### src/rtl/math_pkg.sv
// -----------------------------------------------------------------------------
// math_pkg
// Shared definitions for the math accumulation slice.
//   CNT_W   : width of the per-window sample counter (windows up to 255 samples)
//   state_t : window FSM states
//               IDLE  - no sample in the current window
//               ACCUM - 1..WIN-1 samples collected
//               HOLD  - result presented, waiting for downstream
// -----------------------------------------------------------------------------
package math_pkg;

  localparam int CNT_W = 8;

  typedef enum logic [1:0] {
    IDLE  = 2'd0,
    ACCUM = 2'd1,
    HOLD  = 2'd2
  } state_t;

endpackage : math_pkg

### src/rtl/math_sat_add.sv
// -----------------------------------------------------------------------------
// math_sat_add
// Combinational unsigned saturating adder: y = min(a + b, 2^W - 1).
// Ports:
//   a, b : W-bit unsigned addends
//   y    : W-bit clamped sum
//   sat  : 1 when the true sum did not fit and y was clamped
// -----------------------------------------------------------------------------
module math_sat_add #(
  parameter int W = 12
) (
  input  logic [W-1:0] a,
  input  logic [W-1:0] b,
  output logic [W-1:0] y,
  output logic         sat
);

  // One extra bit holds the carry that signals overflow.
  logic [W:0] sum;

  // NOTE: every variable is assigned on every path through this block, so no latch is inferred.
  always_comb begin
    sum = {1'b0, a} + {1'b0, b};
    sat = sum[W];
    y   = sum[W] ? {W{1'b1}} : sum[W-1:0];
  end

endmodule : math_sat_add

### src/rtl/math_sum_acc.sv
// -----------------------------------------------------------------------------
// math_sum_acc
// Accumulates WIN unsigned samples from the upstream math stage into a
// saturating window total, then presents total, sample count and a sticky
// saturation flag until downstream takes them. A window can be closed early
// with flush; a flush that arrives together with a sample includes it.
//
// Parameters:
//   DATA_W : width of in_sum
//   WIN    : samples per window (2..255)
//   ACC_W  : accumulator width (ACC_W >= DATA_W)
// Ports:
//   clk       : sole clock, rising edge
//   rst       : synchronous active-high reset, wins over everything
//   in_valid  : in_sum carries a sample
//   in_sum    : unsigned sample
//   in_ready  : a sample can be accepted this cycle
//   flush     : close the current window early
//   out_valid : out_acc/out_cnt/out_sat are valid
//   out_ready : downstream consumes the result
//   out_acc   : window total (saturating)
//   out_cnt   : samples in the window
//   out_sat   : saturation occurred in the window
// -----------------------------------------------------------------------------
module math_sum_acc
  import math_pkg::*;
#(
  parameter int DATA_W = 8,
  parameter int WIN    = 4,
  parameter int ACC_W  = 12
) (
  input  logic              clk,
  input  logic              rst,
  input  logic              in_valid,
  input  logic [DATA_W-1:0] in_sum,
  output logic              in_ready,
  input  logic              flush,
  output logic              out_valid,
  input  logic              out_ready,
  output logic [ACC_W-1:0]  out_acc,
  output logic [CNT_W-1:0]  out_cnt,
  output logic              out_sat
);

  localparam logic [CNT_W-1:0] WIN_C = CNT_W'(WIN);

  state_t             state;
  logic [ACC_W-1:0]   acc;
  logic [CNT_W-1:0]   cnt;
  logic               sat;

  logic               accept;
  logic [ACC_W-1:0]   in_ext;
  logic [ACC_W-1:0]   acc_nxt;
  logic               clamp;
  logic [CNT_W-1:0]   cnt_nxt;
  logic               sat_nxt;
  logic               last;

  // Ready depends only on state; held low during reset so nothing is taken
  // while the block is being cleared.
  assign in_ready = (state != HOLD) && !rst;
  assign accept   = in_valid && in_ready;

  assign in_ext   = ACC_W'(in_sum);
  assign cnt_nxt  = cnt + CNT_W'(1);
  assign sat_nxt  = sat || clamp;
  // WIN-th sample closes the window, so count never exceeds WIN.
  assign last     = (cnt_nxt == WIN_C);

  math_sat_add #(
    .W (ACC_W)
  ) u_sat_add (
    .a   (acc),
    .b   (in_ext),
    .y   (acc_nxt),
    .sat (clamp)
  );

  // NOTE: synchronous reset - rst is sampled only at the clock edge, and every register, including the result registers, is cleared.
  // NOTE: state is updated with non-blocking assignments so all registers see pre-edge values.
  always_ff @(posedge clk) begin
    if (rst) begin
      state     <= IDLE;
      acc       <= '0;
      cnt       <= '0;
      sat       <= 1'b0;
      out_valid <= 1'b0;
      out_acc   <= '0;
      out_cnt   <= '0;
      out_sat   <= 1'b0;
    end else begin
      case (state)
        IDLE, ACCUM: begin
          if (accept) begin
            acc <= acc_nxt;
            cnt <= cnt_nxt;
            sat <= sat_nxt;
            if (last || flush) begin
              // Present the updated totals, including this sample.
              state     <= HOLD;
              out_valid <= 1'b1;
              out_acc   <= acc_nxt;
              out_cnt   <= cnt_nxt;
              out_sat   <= sat_nxt;
            end else begin
              state <= ACCUM;
            end
          end else if (flush && state == ACCUM) begin
            // Early close without a sample; a flush in IDLE is dropped so an
            // empty window is never emitted.
            state     <= HOLD;
            out_valid <= 1'b1;
            out_acc   <= acc;
            out_cnt   <= cnt;
            out_sat   <= sat;
          end
        end

        HOLD: begin
          // Flush and samples are ignored here; results stay frozen.
          if (out_ready) begin
            state     <= IDLE;
            acc       <= '0;
            cnt       <= '0;
            sat       <= 1'b0;
            out_valid <= 1'b0;
            out_acc   <= '0;
            out_cnt   <= '0;
            out_sat   <= 1'b0;
          end
        end

        default: begin
          state <= IDLE;
        end
      endcase
    end
  end

endmodule : math_sum_acc
### config.mk
export PLATFORM = ihp-sg13g2
export DESIGN_NAME = math_sum_acc
export DESIGN_NICKNAME = d
export VERILOG_FILES = /design/src/rtl/math_pkg.sv /design/src/rtl/math_sat_add.sv /design/src/rtl/math_sum_acc.sv
export SDC_FILE = /design/constraint.sdc
export NUM_CORES = 1
export LEC_CHECK = 0
export BUFFER_PORTS_ARGS = -buffer_cell sg13g2_buf_2
export CORE_MARGIN = 20
export CORE_UTILIZATION = 54
export DETAILED_ROUTE_END_ITERATION = 10
export HOLD_SLACK_MARGIN = 0.03
export PLACE_DENSITY = 0.87
export SLEW_MARGIN = 0
export SYNTH_ARGS = -nofsm -noshare
export SYNTH_HDL_FRONTEND = slang
export SYNTH_HIERARCHICAL = 1
export SYNTH_SLANG_ARGS = --single-unit
### constraint.sdc
create_clock -name clk -period 1.85 [get_ports clk]
set_input_delay 0.185 -clock clk [delete_from_list [all_inputs] [get_ports clk]]
set_output_delay 0.185 -clock clk [all_outputs]
set_load 0.1 [all_outputs]
## Word level (Yosys, flattened, before mapping)

Index checks and enable logic that the tools add are counted.

| word-level totals | value |
|---|---|
| input bits | 13 |
| word-level logic and storage cells | 61 |
| output and inout port bits | 23 |
| register bits after elaboration | 45 |

| operators by class | value |
|---|---|
| reduce and logical (&&, ||, !) cells | 12 |
| mux-type cells | 31 |
| eq/ne operators | 8 |
| $add $sub $neg | 2 |

Operator list:

| cell | count |
|---|---|
| $mux W12 | 6 |
| $pmux W12 S2 | 2 |
| $mux W8 | 5 |
| $pmux W8 S2 | 2 |
| $add A12 B8 Y13 | 1 |
| $add A8 B1 Y8 const B | 1 |
| $eq A8 B3 Y1 const B | 1 |
| $mux W1 | 8 |
| $mux W2 | 4 |
| $ne A2 B2 Y1 const B | 3 |
| $ne A3 B3 Y1 const B | 2 |
| $pmux W1 S2 | 3 |
| $pmux W2 S2 | 1 |
| $reduce_and A4 Y1 | 1 |
| $logic_and A1 B1 Y1 | 3 |
| $reduce_and A3 Y1 | 1 |
| $eq A2 B1 Y1 const B | 1 |
| $eq A2 B2 Y1 const B | 1 |
| $logic_not A2 Y1 | 1 |
| $logic_or A1 B1 Y1 | 2 |
| $reduce_and A2 Y1 | 1 |
| $reduce_bool A2 Y1 | 1 |
| $reduce_or A2 Y1 | 1 |
| $logic_not A1 Y1 | 1 |

## Longest topological paths before layout

Gate-level depths: netlist of run 1.

| logic depth | value |
|---|---|
| depth after elaboration | 6 |
| mapped depth | 13 |
| depth with buffers taken out | 11 |

## Cells and area by module

The synthesis of run 1 kept the hierarchy.

By module, submodules not included:

| module | cells each | area each (um^2) | instances | sequential area each (um^2) |
|---|---|---|---|---|
| math_sum_acc | 249 | 4283.2 | 1 | 2204.5 |
| math_sat_add | 118 | 1201.1 | 1 | 0.0 |

## Least setup slack after synthesis of run 1

OpenSTA, ideal clock, no wires.

| timing | value |
|---|---|
| path type | register -> register |
| from | reg acc[0] |
| to | reg out_acc[9] |
| required time | 1.724 ns |
| setup time | 0.126 ns |
| clock period less this slack | 1.793 ns |
| buffers on the path | 1 |
| arrival | 1.667 ns |
| cell stages (with the launch flop) | 13 |
| setup slack | 0.057 ns |
| path through | dfrbpq_1 a21o_1 a221oi_1 o21ai_1 nand3_1 nand4_1 nand2b_2 o21ai_1 buf_4 nand3_1 mux2_1 nand3_1 a21oi_1 |

| on the way | value |
|---|---|
| cells in the longest elaborated chain, start to end | 5 |

Ends and longest elaborated chain:

| what | RTL line | RTL |
|---|---|---|
| from (decl) | math_sum_acc.sv:48 | `logic [ACC_W-1:0] acc;` |
| from (signal assigned) | math_sum_acc.sv:96 | `acc <= acc_nxt;` |
| $add A12 B8 Y13 | math_sat_add.sv:23 | `sum = {1'b0, a} + {1'b0, b};` |
| $mux W12 | math_sat_add.sv:25 | `y = sum[W] ? {W{1'b1}} : sum[W-1:0];` |
| via acc_nxt[9] | math_sum_acc.sv:54 | `logic [ACC_W-1:0] acc_nxt;` |
| $mux W12 | math_sum_acc.sv:99 | `if (last \|\| flush) begin` |
| $mux W12 | math_sum_acc.sv:95 | `if (accept) begin` |
| $pmux W12 S2 | math_sum_acc.sv:93 | `case (state)` |
| to (signal assigned) | math_sum_acc.sv:103 | `out_acc <= acc_nxt;` |
| to (decl) | math_sum_acc.sv:40 | `output logic [ACC_W-1:0] out_acc,` |

The timed path passes the listed nets, and every way through them passes these cells. The select of a mux whose other input is x is not followed.
A chain may end at the register's enable or synchronous reset.

## Worst setup path in the final report of run 1

| timing | value |
|---|---|
| from | reg acc[6] |
| to | reg out_acc[3] |

Same word-level chain as after synthesis.

==> results_dict.tcl, run 1 <==
set metrics [dict create \
    status "completed" \
    route.metal4.wl_um 315 \
    ys_ff_latch 45 \
    drive_gt1_share_pct 10.5 \
    yosysTopAreaCellShare_pct 40.2 \
    syn_to_final_growth_pct 18.6 \
    fin_nets 516 \
    place_hpwl_um 8070 \
    p_per_area_mw_per_mm2 336 \
    syn_avg_cell_area_um2 14.9 \
    drtIter0Drc 151 \
    worst_setup_path_start_kind "flop" \
    crit_start "acc[6]" \
    cts_tree "built" \
    path_clk_slew_ps 50 \
    vias 2889 \
    period_needed_ps 1750 \
    p_leak_uw 0.215 \
    crit_end "out_acc[3]" \
    relSlewSlack_pct 78.0 \
    hp-class "in2reg" \
    cp.required_ps 1960 \
    antenna_found_initial 0 \
    route.metal3.wl_um 4570 \
    synth_cell_type_count 33 \
    yosysSeqAreaShare_pct 40.2 \
    crit_arrival_ps 1860 \
    wl_per_cell_um 20.7 \
    grt_max_degree 12 \
    maxSlewViolCount 0 \
    synth_top_cells_by_area "dfrbpq_1 40%, nand3_1 7.1%, a21oi_1 6.8%" \
    clockRootBuffer "buf_4" \
    cp_num_cells 12 \
    yosys_warnings 4 \
    synth_top_area_cell "dfrbpq_1" \
    clock-sinks 45 \
    hold_ws_ps 128 \
    ctsHoldBuffers 0 \
    grtUsageTotal_pct 7.11 \
    drv_fanout 0 \
    dr.pass1.iters 4 \
    core_area_mm2 0.00948 \
    grt_pass1_wl_um 16300 \
    grt_pass1_vias 2807 \
    drc 0 \
    cap_violations 0 \
    final_antenna_net_count 0 \
    clk_latency_ps 230 \
    io-pin-count 36 \
    die_area_mm2 0.0198 \
    worst_path_largest_cell_delay_ps 230 \
    total_power_uw 2180 \
    cts_max_level 3 \
    reg2reg_depth 12 \
    dieHeight_um 141 \
    finalClockSkew_ps 9.32 \
    clk_path_buf_depth 2 \
    cp-end-kind "flop" \
    io_buffers 35 \
    wirelength_um 10400 \
    yosys_most_used_dff "dfrbpq_1" \
    wl_metal2_um 5540 \
    setup_viol 0 \
    tap_cells 0 \
    via_per_inst 5.73 \
    fin_tns_setup_ps 0 \
    synth.most_common_cell "dfrbpq_1" \
    hold_viol 0 \
    syn_area_mm2 0.00548 \
    rsz0062_at_grt "true" \
    worst_pin_slew_ps 552 \
    cpLargestDelayFamily "compound AO/OA/AOI/OAI gates" \
    top_layer_used "Metal4" \
    r2r_setup_slack_ps 100 \
    initial_utilization_pct 57.9 \
    grt_overflow 0 \
    die_width_um 141 \
    rows 25 \
    ir_drop_mv 4.09 \
    fmax_mhz 571 \
    synth_common_cells "45 x dfrbpq_1, 43 x nand3_1, 41 x a21oi_1" \
    critPathBufInv 1 \
    hp-start "rst" \
    finalCritPeriodShare_pct 94.7 \
    crit_type "reg2reg" \
    cp_cell_sequence "o21ai_1 -> a21oi_2 -> nand2_1 -> a21o_1 -> nand4_1 -> nand2b_2 -> o21ai_1 -> buf_2 -> nand3_1 -> mux2_1 -> nand3_1 -> a21oi_1" \
    hold_depth 2 \
    n_antenna_cell 0 \
    crit_path_max_fanout 8 \
    crit_slowest_cell "dfrbpq_1" \
    cts_made_buffers 9 \
    gp_congestion 0.487 \
    r2r_start "acc[6]" \
    synthCells 367 \
    reg2reg_to "out_acc[3]" \
]
-- worst reg2reg max path: stages, from the launching register on --
cell and delay (ps):
dfrbpq_1 230, o21ai_1 140, a21oi_2 120, nand2_1 60, a21o_1 110, nand4_1 120, nand2b_2 160, o21ai_1 150
buf_2 160, nand3_1 120, mux2_1 140, nand3_1 50, a21oi_1 70
-- cell families (layout without fill, tap and decap cells) --
kind of cell | count (synthesis) | count (layout) | synth area share, %
other | 2 | 66 | 0.265
multiplexers | 12 | 12 | 3.97
flip-flops | 45 | 45 | 40.2
XOR/XNOR | 28 | 28 | 7.41
AND/OR/NAND/NOR | 168 | 168 | 27.7
buffers and inverters | 31 | 104 | 6.02
AO/OA/AOI/OAI | 81 | 81 | 14.4
-- placed cells by master, fill, tap and decap left out, types with 18 or more instances in the layout --
cell type / count
buf_1: 45
buf_2: 37
a21oi_1: 38
nand2b_1: 26
tiehi: 45
nor2_1: 39
tielo: 21
dfrbpq_1: 43
nand3_1: 43
xnor2_1: 18
-- what timing repair did --
item                       4_1_cts  5_1_grt
setup buffers                    0       13
gates resized for setup          0        5
setup endpoints to repair        0       21
-- layer usage --
metal,vias to the layer above,GRT usage [%]
Metal5,-,0
Metal4,0,0
Metal3,76,11.1
Metal2,1277,18.2
Metal1,1536,-
-- cell type report --
class	instances	area [um^2]
clock inverter	3	16.3
multi-input combinational	289	2950
sequential	45	2210
inverter	10	54.4
timing repair buffer	82	662
fill	469	2980
tie	66	479
clock buffer	9	131
-- how the worst min path moves through the flow --
stage | to | slack (ps)
finish | state[1] | 130
global route | state[1] | 120
CTS | state[1] | 120
detailed placement | sat | 280
global placement | sat | 270
floorplan | sat | 260
-- power by group --
part	internal [uW]	total (uW)	switching, uW
combinational	145	389	244
sequential	1360	1380	22.3
clock	184	411	226
-- registers in the layout (all words and copies together), names as in the netlist --
signal / cells
out_sat: 1
sat: 1
acc: 12
state: 2
out_valid: 1
out_cnt: 8
out_acc: 12
cnt: 8
-- through the flow --
step	utilization, %	cell area (um^2)	instances	setup slack [ps]
3_5_place_dp	65.8	6240	479	24.5
4_1_cts	67.4	6390	491	8.58
5_1_grt	68.6	6500	504	-83.1
6_report	68.6	6500	504	98.9
3_3_place_gp	65.8	6240	479	66.6
2_1_floorplan	-	5950	431	57.3
Note: power is estimated with default switching activity, not from simulation.
==> run 2, diff against run 1 <==
--- a/config.mk
+++ b/config.mk
@@ -7,10 +7,11 @@
 export LEC_CHECK = 0
 export BUFFER_PORTS_ARGS = -buffer_cell sg13g2_buf_2
 export CORE_MARGIN = 20
-export CORE_UTILIZATION = 54
+export CORE_UTILIZATION = 55
+export CTS_BUF_LIST = sg13g2_buf_8
 export DETAILED_ROUTE_END_ITERATION = 10
 export HOLD_SLACK_MARGIN = 0.03
-export PLACE_DENSITY = 0.87
+export PLACE_DENSITY = 0.89
 export SLEW_MARGIN = 0
 export SYNTH_ARGS = -nofsm -noshare
 export SYNTH_HDL_FRONTEND = slang
==> run 2 against run 1 <==
- sequential share of layout area decreased by 0.24 points
- global-route usage rose by 0.17 points
- critical path depth did not move
- cell count fell by 0.99%
- combinational power decreased by 3%
- sequential cell count did not move
- utilization rose by 1.2 points
- first-iteration DRC count increased by 60%
- cell area increased by 0.81%
- maximum frequency shrank 2.2%
- critical path type unchanged
- critical endpoint is now out_acc[6]
- largest cell class unchanged
==> results_dict.tcl, run 2 (synthesized netlist as in run 1, its figures left out) <==
set metrics [dict create \
    crit_path_max_fanout 5 \
    hold_viol 0 \
    io-pin-count 36 \
    grt_pass1_vias 2839 \
    cap_violations 0 \
    cp_cell_sequence "a21o_1 -> a221oi_1 -> o21ai_1 -> nand3_1 -> nand4_1 -> nand2b_2 -> o21ai_1 -> buf_2 -> nand3_1 -> mux2_1 -> nand3_1 -> a21oi_1" \
    finalClockSkew_ps 3.80 \
    p_leak_uw 0.210 \
    cp.required_ps 1890 \
    cp_common_cell "nand3_1" \
    fin_tns_setup_ps 0 \
    rsz0062_at_grt "true" \
    fin_nets 511 \
    wl_per_cell_um 20.9 \
    grtUsageTotal_pct 7.28 \
    via_per_inst 5.82 \
    initial_utilization_pct 58.4 \
    grt_overflow 0 \
    n_antenna_cell 0 \
    cp-end-kind "flop" \
    drv_fanout 0 \
    syn_to_final_growth_pct 19.5 \
    dr.pass1.iters 4 \
    tap_cells 0 \
    crit_arrival_ps 1830 \
    dp.cells 479 \
    seq_power_share_pct 58.5 \
    hp-class "in2reg" \
    vias 2905 \
    path_clk_slew_ps 30 \
    reg2reg_depth 12 \
    antenna_found_initial 0 \
    crit_type "reg2reg" \
    drive_gt1_share_pct 11.4 \
    die_area_mm2 0.0196 \
    crit_slowest_cell "dfrbpq_2" \
    grt_pass1_wl_um 16600 \
    drtIter0Drc 242 \
    wirelength_um 10400 \
    dieHeight_um 140 \
    worst_pin_slew_ps 544 \
    sw_frac_of_total_pct 21.4 \
    final_cell_count_no_fill 499 \
    total_power_uw 2380 \
    io_buffers 35 \
    reg.largest.list "acc x12, out_acc x12" \
    cts_max_level 3 \
    clkPwrFrac_pct 25.6 \
    setup_viol 0 \
    finalCritPeriodShare_pct 96.8 \
    clockRootBuffer "buf_8" \
    rows 25 \
    status "completed" \
    cts_tree "built" \
    power_frac_comb_pct 15.9 \
    final_cell_mix "45 x tiehi, 43 x nand3_1, 42 x dfrbpq_1, 39 x a21oi_1, 39 x buf_2" \
    maxSlewViolCount 0 \
    p_int_uw 1870 \
    place_hpwl_um 8150 \
    fillCellCount 450 \
    cts_made_buffers 9 \
    p_per_area_mw_per_mm2 363 \
    gp_congestion 0.479 \
    ir_drop_mv 4.45 \
    worst_setup_path_start_kind "flop" \
    period_needed_ps 1790 \
    final_antenna_net_count 0 \
    hold_depth 4 \
    relSlewSlack_pct 78.3 \
    p_switching_uw 509 \
    clk_latency_ps 170 \
    final_common_cell "tiehi" \
    setup_slack_ps 60.0 \
    grt_max_degree 12 \
    die_width_um 140 \
    clock-sinks 45 \
    worst_path_largest_cell_delay_ps 200 \
    drc 0 \
    clk_path_buf_depth 2 \
    core_area_mm2 0.00939 \
    fmax_mhz 559 \
    post-place-ws_ps -22.5 \
]
## run 2: cell count changes in the layout (fill, tap and decap cells not counted), moves of 2 or more
cell   delta
buf_4     -9
buf_2     +2
buf_8     +9
buf_1     -7
## run 2: timing repair
action / CTS / global route
setup buffers: 0 / 8
resized for setup: 0 / 9
setup endpoints to repair: 0 / 20
hold buffers: 0 / 0
## run 2: routing by layer
metal | routed length, um | GRT usage, %
Metal2 | 5350 | 18.2
Metal4 | 351 | 0
Metal5 | 0 | 0
Metal3 | 4710 | 11.7
## run 2: worst paths after layout
kind,startpoint,endpoint,slack (ps)
worst max-delay path,acc[0],out_acc[6],60
worst min-delay path,flush,state[0],240
worst max register to register,acc[0],out_acc[6],60
worst min register to register,sat,sat,290
## run 2: per-stage QoR
step	utilization [%]	cell area [um^2]	hold WS (ps)
detailed placement	66.5	6240	275
floorplan	-	5950	264
global placement	66.5	6240	274
CTS	68.9	6470	222
finish	69.8	6560	237
global route	69.8	6560	234
## run 2: critical path: cells and delay by family (launching register included)
family	cells	cell delay, ps
AND/OR/NAND/NOR	5	520
multiplexers	1	150
flip-flops	1	200
buffers and inverters	1	150
AO/OA/AOI/OAI	5	660
## run 2: final cells by class
type,instances,area (um^2),area share (%)
Multi-Input combinational cell,289,2950,45.1
Sequential cell,45,2210,33.7
Timing Repair Buffer,77,630,9.60
Tie cell,66,479,7.31
Clock buffer,9,212,3.24
Inverter,10,54.4,0.830
Clock inverter,3,16.3,0.249
## run 2: power by group through the flow
stage / combinational, uW / sequential (uW) / clock, uW
floorplan: 247 / 1450 / 0
global placement: 349 / 1400 / 0
detailed placement: 361 / 1400 / 0
CTS: 363 / 1390 / 620
global route: 413 / 1390 / 651
finish: 379 / 1390 / 610
==> run 3, diff against run 2 <==
--- a/config.mk
+++ b/config.mk
@@ -10,6 +10,7 @@
 export CORE_UTILIZATION = 55
 export CTS_BUF_LIST = sg13g2_buf_8
 export DETAILED_ROUTE_END_ITERATION = 10
+export GPL_TIMING_DRIVEN = 0
 export HOLD_SLACK_MARGIN = 0.03
 export PLACE_DENSITY = 0.89
 export SLEW_MARGIN = 0
==> constraint.sdc (replaced) <==
create_clock -name clk -period 1.85 [get_ports clk]
set_input_delay 0.37 -clock clk [delete_from_list [all_inputs] [get_ports clk]]
set_output_delay 0.37 -clock clk [all_outputs]
set_load 0.1 [all_outputs]
==> run 3 against run 2 <==
- maximum frequency decreased by 12%
- hold slack improved by 58 ps
- wire length increased by 7.7%
- utilization increased by 3.8 points
- non-clock buffer count increased by 20
- clock power decreased by 2%
- critical path type is now in2reg
- cell count increased by 4.0%
- the flow now finishes with violations (setup timing)
==> results_dict.tcl, run 3 (synthesized netlist as in run 1, its figures left out) <==
set metrics [dict create \
    path_clk_slew_ps 30 \
    final_cell_count_no_fill 519 \
    critPathBufInv 3 \
    clk_latency_ps 170 \
    gp_congestion 0.477 \
    reg.largest.list "acc x12, out_acc x12" \
    drv_fanout 0 \
    relSlewSlack_pct 87.0 \
    cp.required_ps 1900 \
    cpLargestDelayFamily "compound AO/OA/AOI/OAI gates" \
    die_area_mm2 0.0196 \
    syn_to_final_growth_pct 26.0 \
    initial_utilization_pct 58.4 \
    die_width_um 140 \
    fin_tns_setup_ps -1450 \
    finalCritPeriodShare_pct 109 \
    tap_cells 0 \
    io_buffers 35 \
    grt_overflow 0 \
    worst_pin_slew_ps 327 \
    fin_nets 531 \
    drc 0 \
    grt_pass1_wl_um 17400 \
    drive_gt1_share_pct 13.7 \
    cts_tree "built" \
    dr.pass1.iters 4 \
    antenna_found_initial 0 \
    cts_made_buffers 9 \
    ir_drop_mv 4.42 \
    hp-class "reg2reg" \
    cts_max_level 3 \
    io-pin-count 36 \
    p_leak_uw 0.198 \
    worst_path_largest_cell_delay_ps 180 \
    final_cell_mix "48 x buf_1, 45 x tiehi, 43 x nand3_1, 41 x dfrbpq_1, 39 x nor2_1" \
    place_hpwl_um 8440 \
    finalClockSkew_ps 2.08 \
    crit_type "in2reg" \
    crit_path_max_fanout 4 \
    vias 3042 \
    maxSlewViolCount 0 \
    cp_common_cell "nand3_1" \
    n_antenna_cell 0 \
    hold_viol 0 \
    core_area_mm2 0.00939 \
    clockRootBuffer "buf_8" \
    clock-sinks 45 \
    crit_slowest_cell "a221oi_1" \
    cp_cell_sequence "buf_16 -> a21o_1 -> a221oi_1 -> o21ai_1 -> nand3_1 -> nand4_1 -> nand2b_2 -> o21ai_1 -> buf_4 -> buf_2 -> nand3_1 -> mux2_1 -> nand3_1 -> a21oi_1" \
    grtUsageTotal_pct 7.72 \
    fillCellCount 424 \
    setup_slack_ps -175 \
    setup_viol 15 \
    dp.cells 485 \
    rows 25 \
    crit_arrival_ps 2070 \
    cap_violations 0 \
    dieHeight_um 140 \
    via_per_inst 5.86 \
    wirelength_um 11200 \
    wl_per_cell_um 21.6 \
    clk_path_buf_depth 2 \
    grt_pass1_vias 2854 \
    hold_ws_ps 296 \
    period_needed_ps 2030 \
    status "finished, violations left" \
    cp-end-kind "flop" \
    drtIter0Drc 219 \
    grt_max_degree 11 \
    rsz0062_at_grt "true" \
    final_antenna_net_count 0 \
    p_per_area_mw_per_mm2 350 \
    fmax_mhz 494 \
    final_common_cell "buf_1" \
    failed_checks "setup timing" \
    worst_setup_path_start_kind "primary input" \
]
-- run 3: changes by cell type in the layout (fill, tap and decap cells not counted), moves of 2 or more --
cell,change
a21oi_1,-2
a21oi_2,+2
buf_1,+10
buf_2,-3
buf_4,+4
buf_8,+8
-- run 3: worst reg2reg max path: cells and delay by family, from the launching register on --
family	cells	stage delay, ps
flip-flops	1	210
AO/OA/AOI/OAI	5	690
AND/OR/NAND/NOR	5	560
buffers and inverters	2	230
multiplexers	1	160
-- run 3: layer usage --
layer	up-vias	routed length (um)	global-route usage [%]	part of all wire (%)
Metal1	1562	-	-	-
Metal3	116	4560	11.5	41
Metal5	-	96	0	0.86
Metal2	1358	5930	20.4	53
Metal4	6	632	0.0955	5.6
-- run 3: repair_timing --
| action | 4_1_cts | 5_1_grt |
|---|---|---|
| pin swaps | 9 | 13 |
| endpoints found under the setup margin | 24 | 23 |
| setup buffers | 14 | 11 |
| hold buffers | 0 | 0 |
| resized for setup | 13 | 7 |
-- run 3: layout make-up --
type / count / area (um^2) / area share [%]
multi-input combinational: 289 / 2970 / 43.0
sequential: 45 / 2210 / 32.0
timing repair buffer: 76 / 691 / 10.0
tie: 66 / 479 / 6.93
buffer: 21 / 276 / 3.99
clock buffer: 9 / 212 / 3.07
inverter: 10 / 54.4 / 0.787
clock inverter: 3 / 16.3 / 0.236
-- run 3: per-stage QoR --
stage | cell area, um^2 | utilization [%] | setup slack [ps] | power (uW)
final | 6910 | 73.6 | -175 | 2420
after global routing | 6910 | 73.6 | -244 | 2500
after CTS | 6830 | 72.8 | -74.7 | 2410
after detailed placement | 6400 | 68.2 | -658 | 1790
after global placement | 6270 | 66.7 | -428 | 1760
after floorplan | 5950 | - | -72.7 | 1690
-- run 3: power by group --
group | switching (uW) | internal, uW
registers | 26.0 | 1370
logic | 252 | 176
clock network | 237 | 362
total | 514 | 1910
-- run 3: final timing paths --
kind         startpoint          to  slack [ps]  cells after the start
max           in_sum[0]  out_acc[9]        -180                     14
min                 sat         sat         300                      2
max reg2reg      acc[0]  out_acc[9]        -130                     13
min reg2reg         sat         sat         300                      2
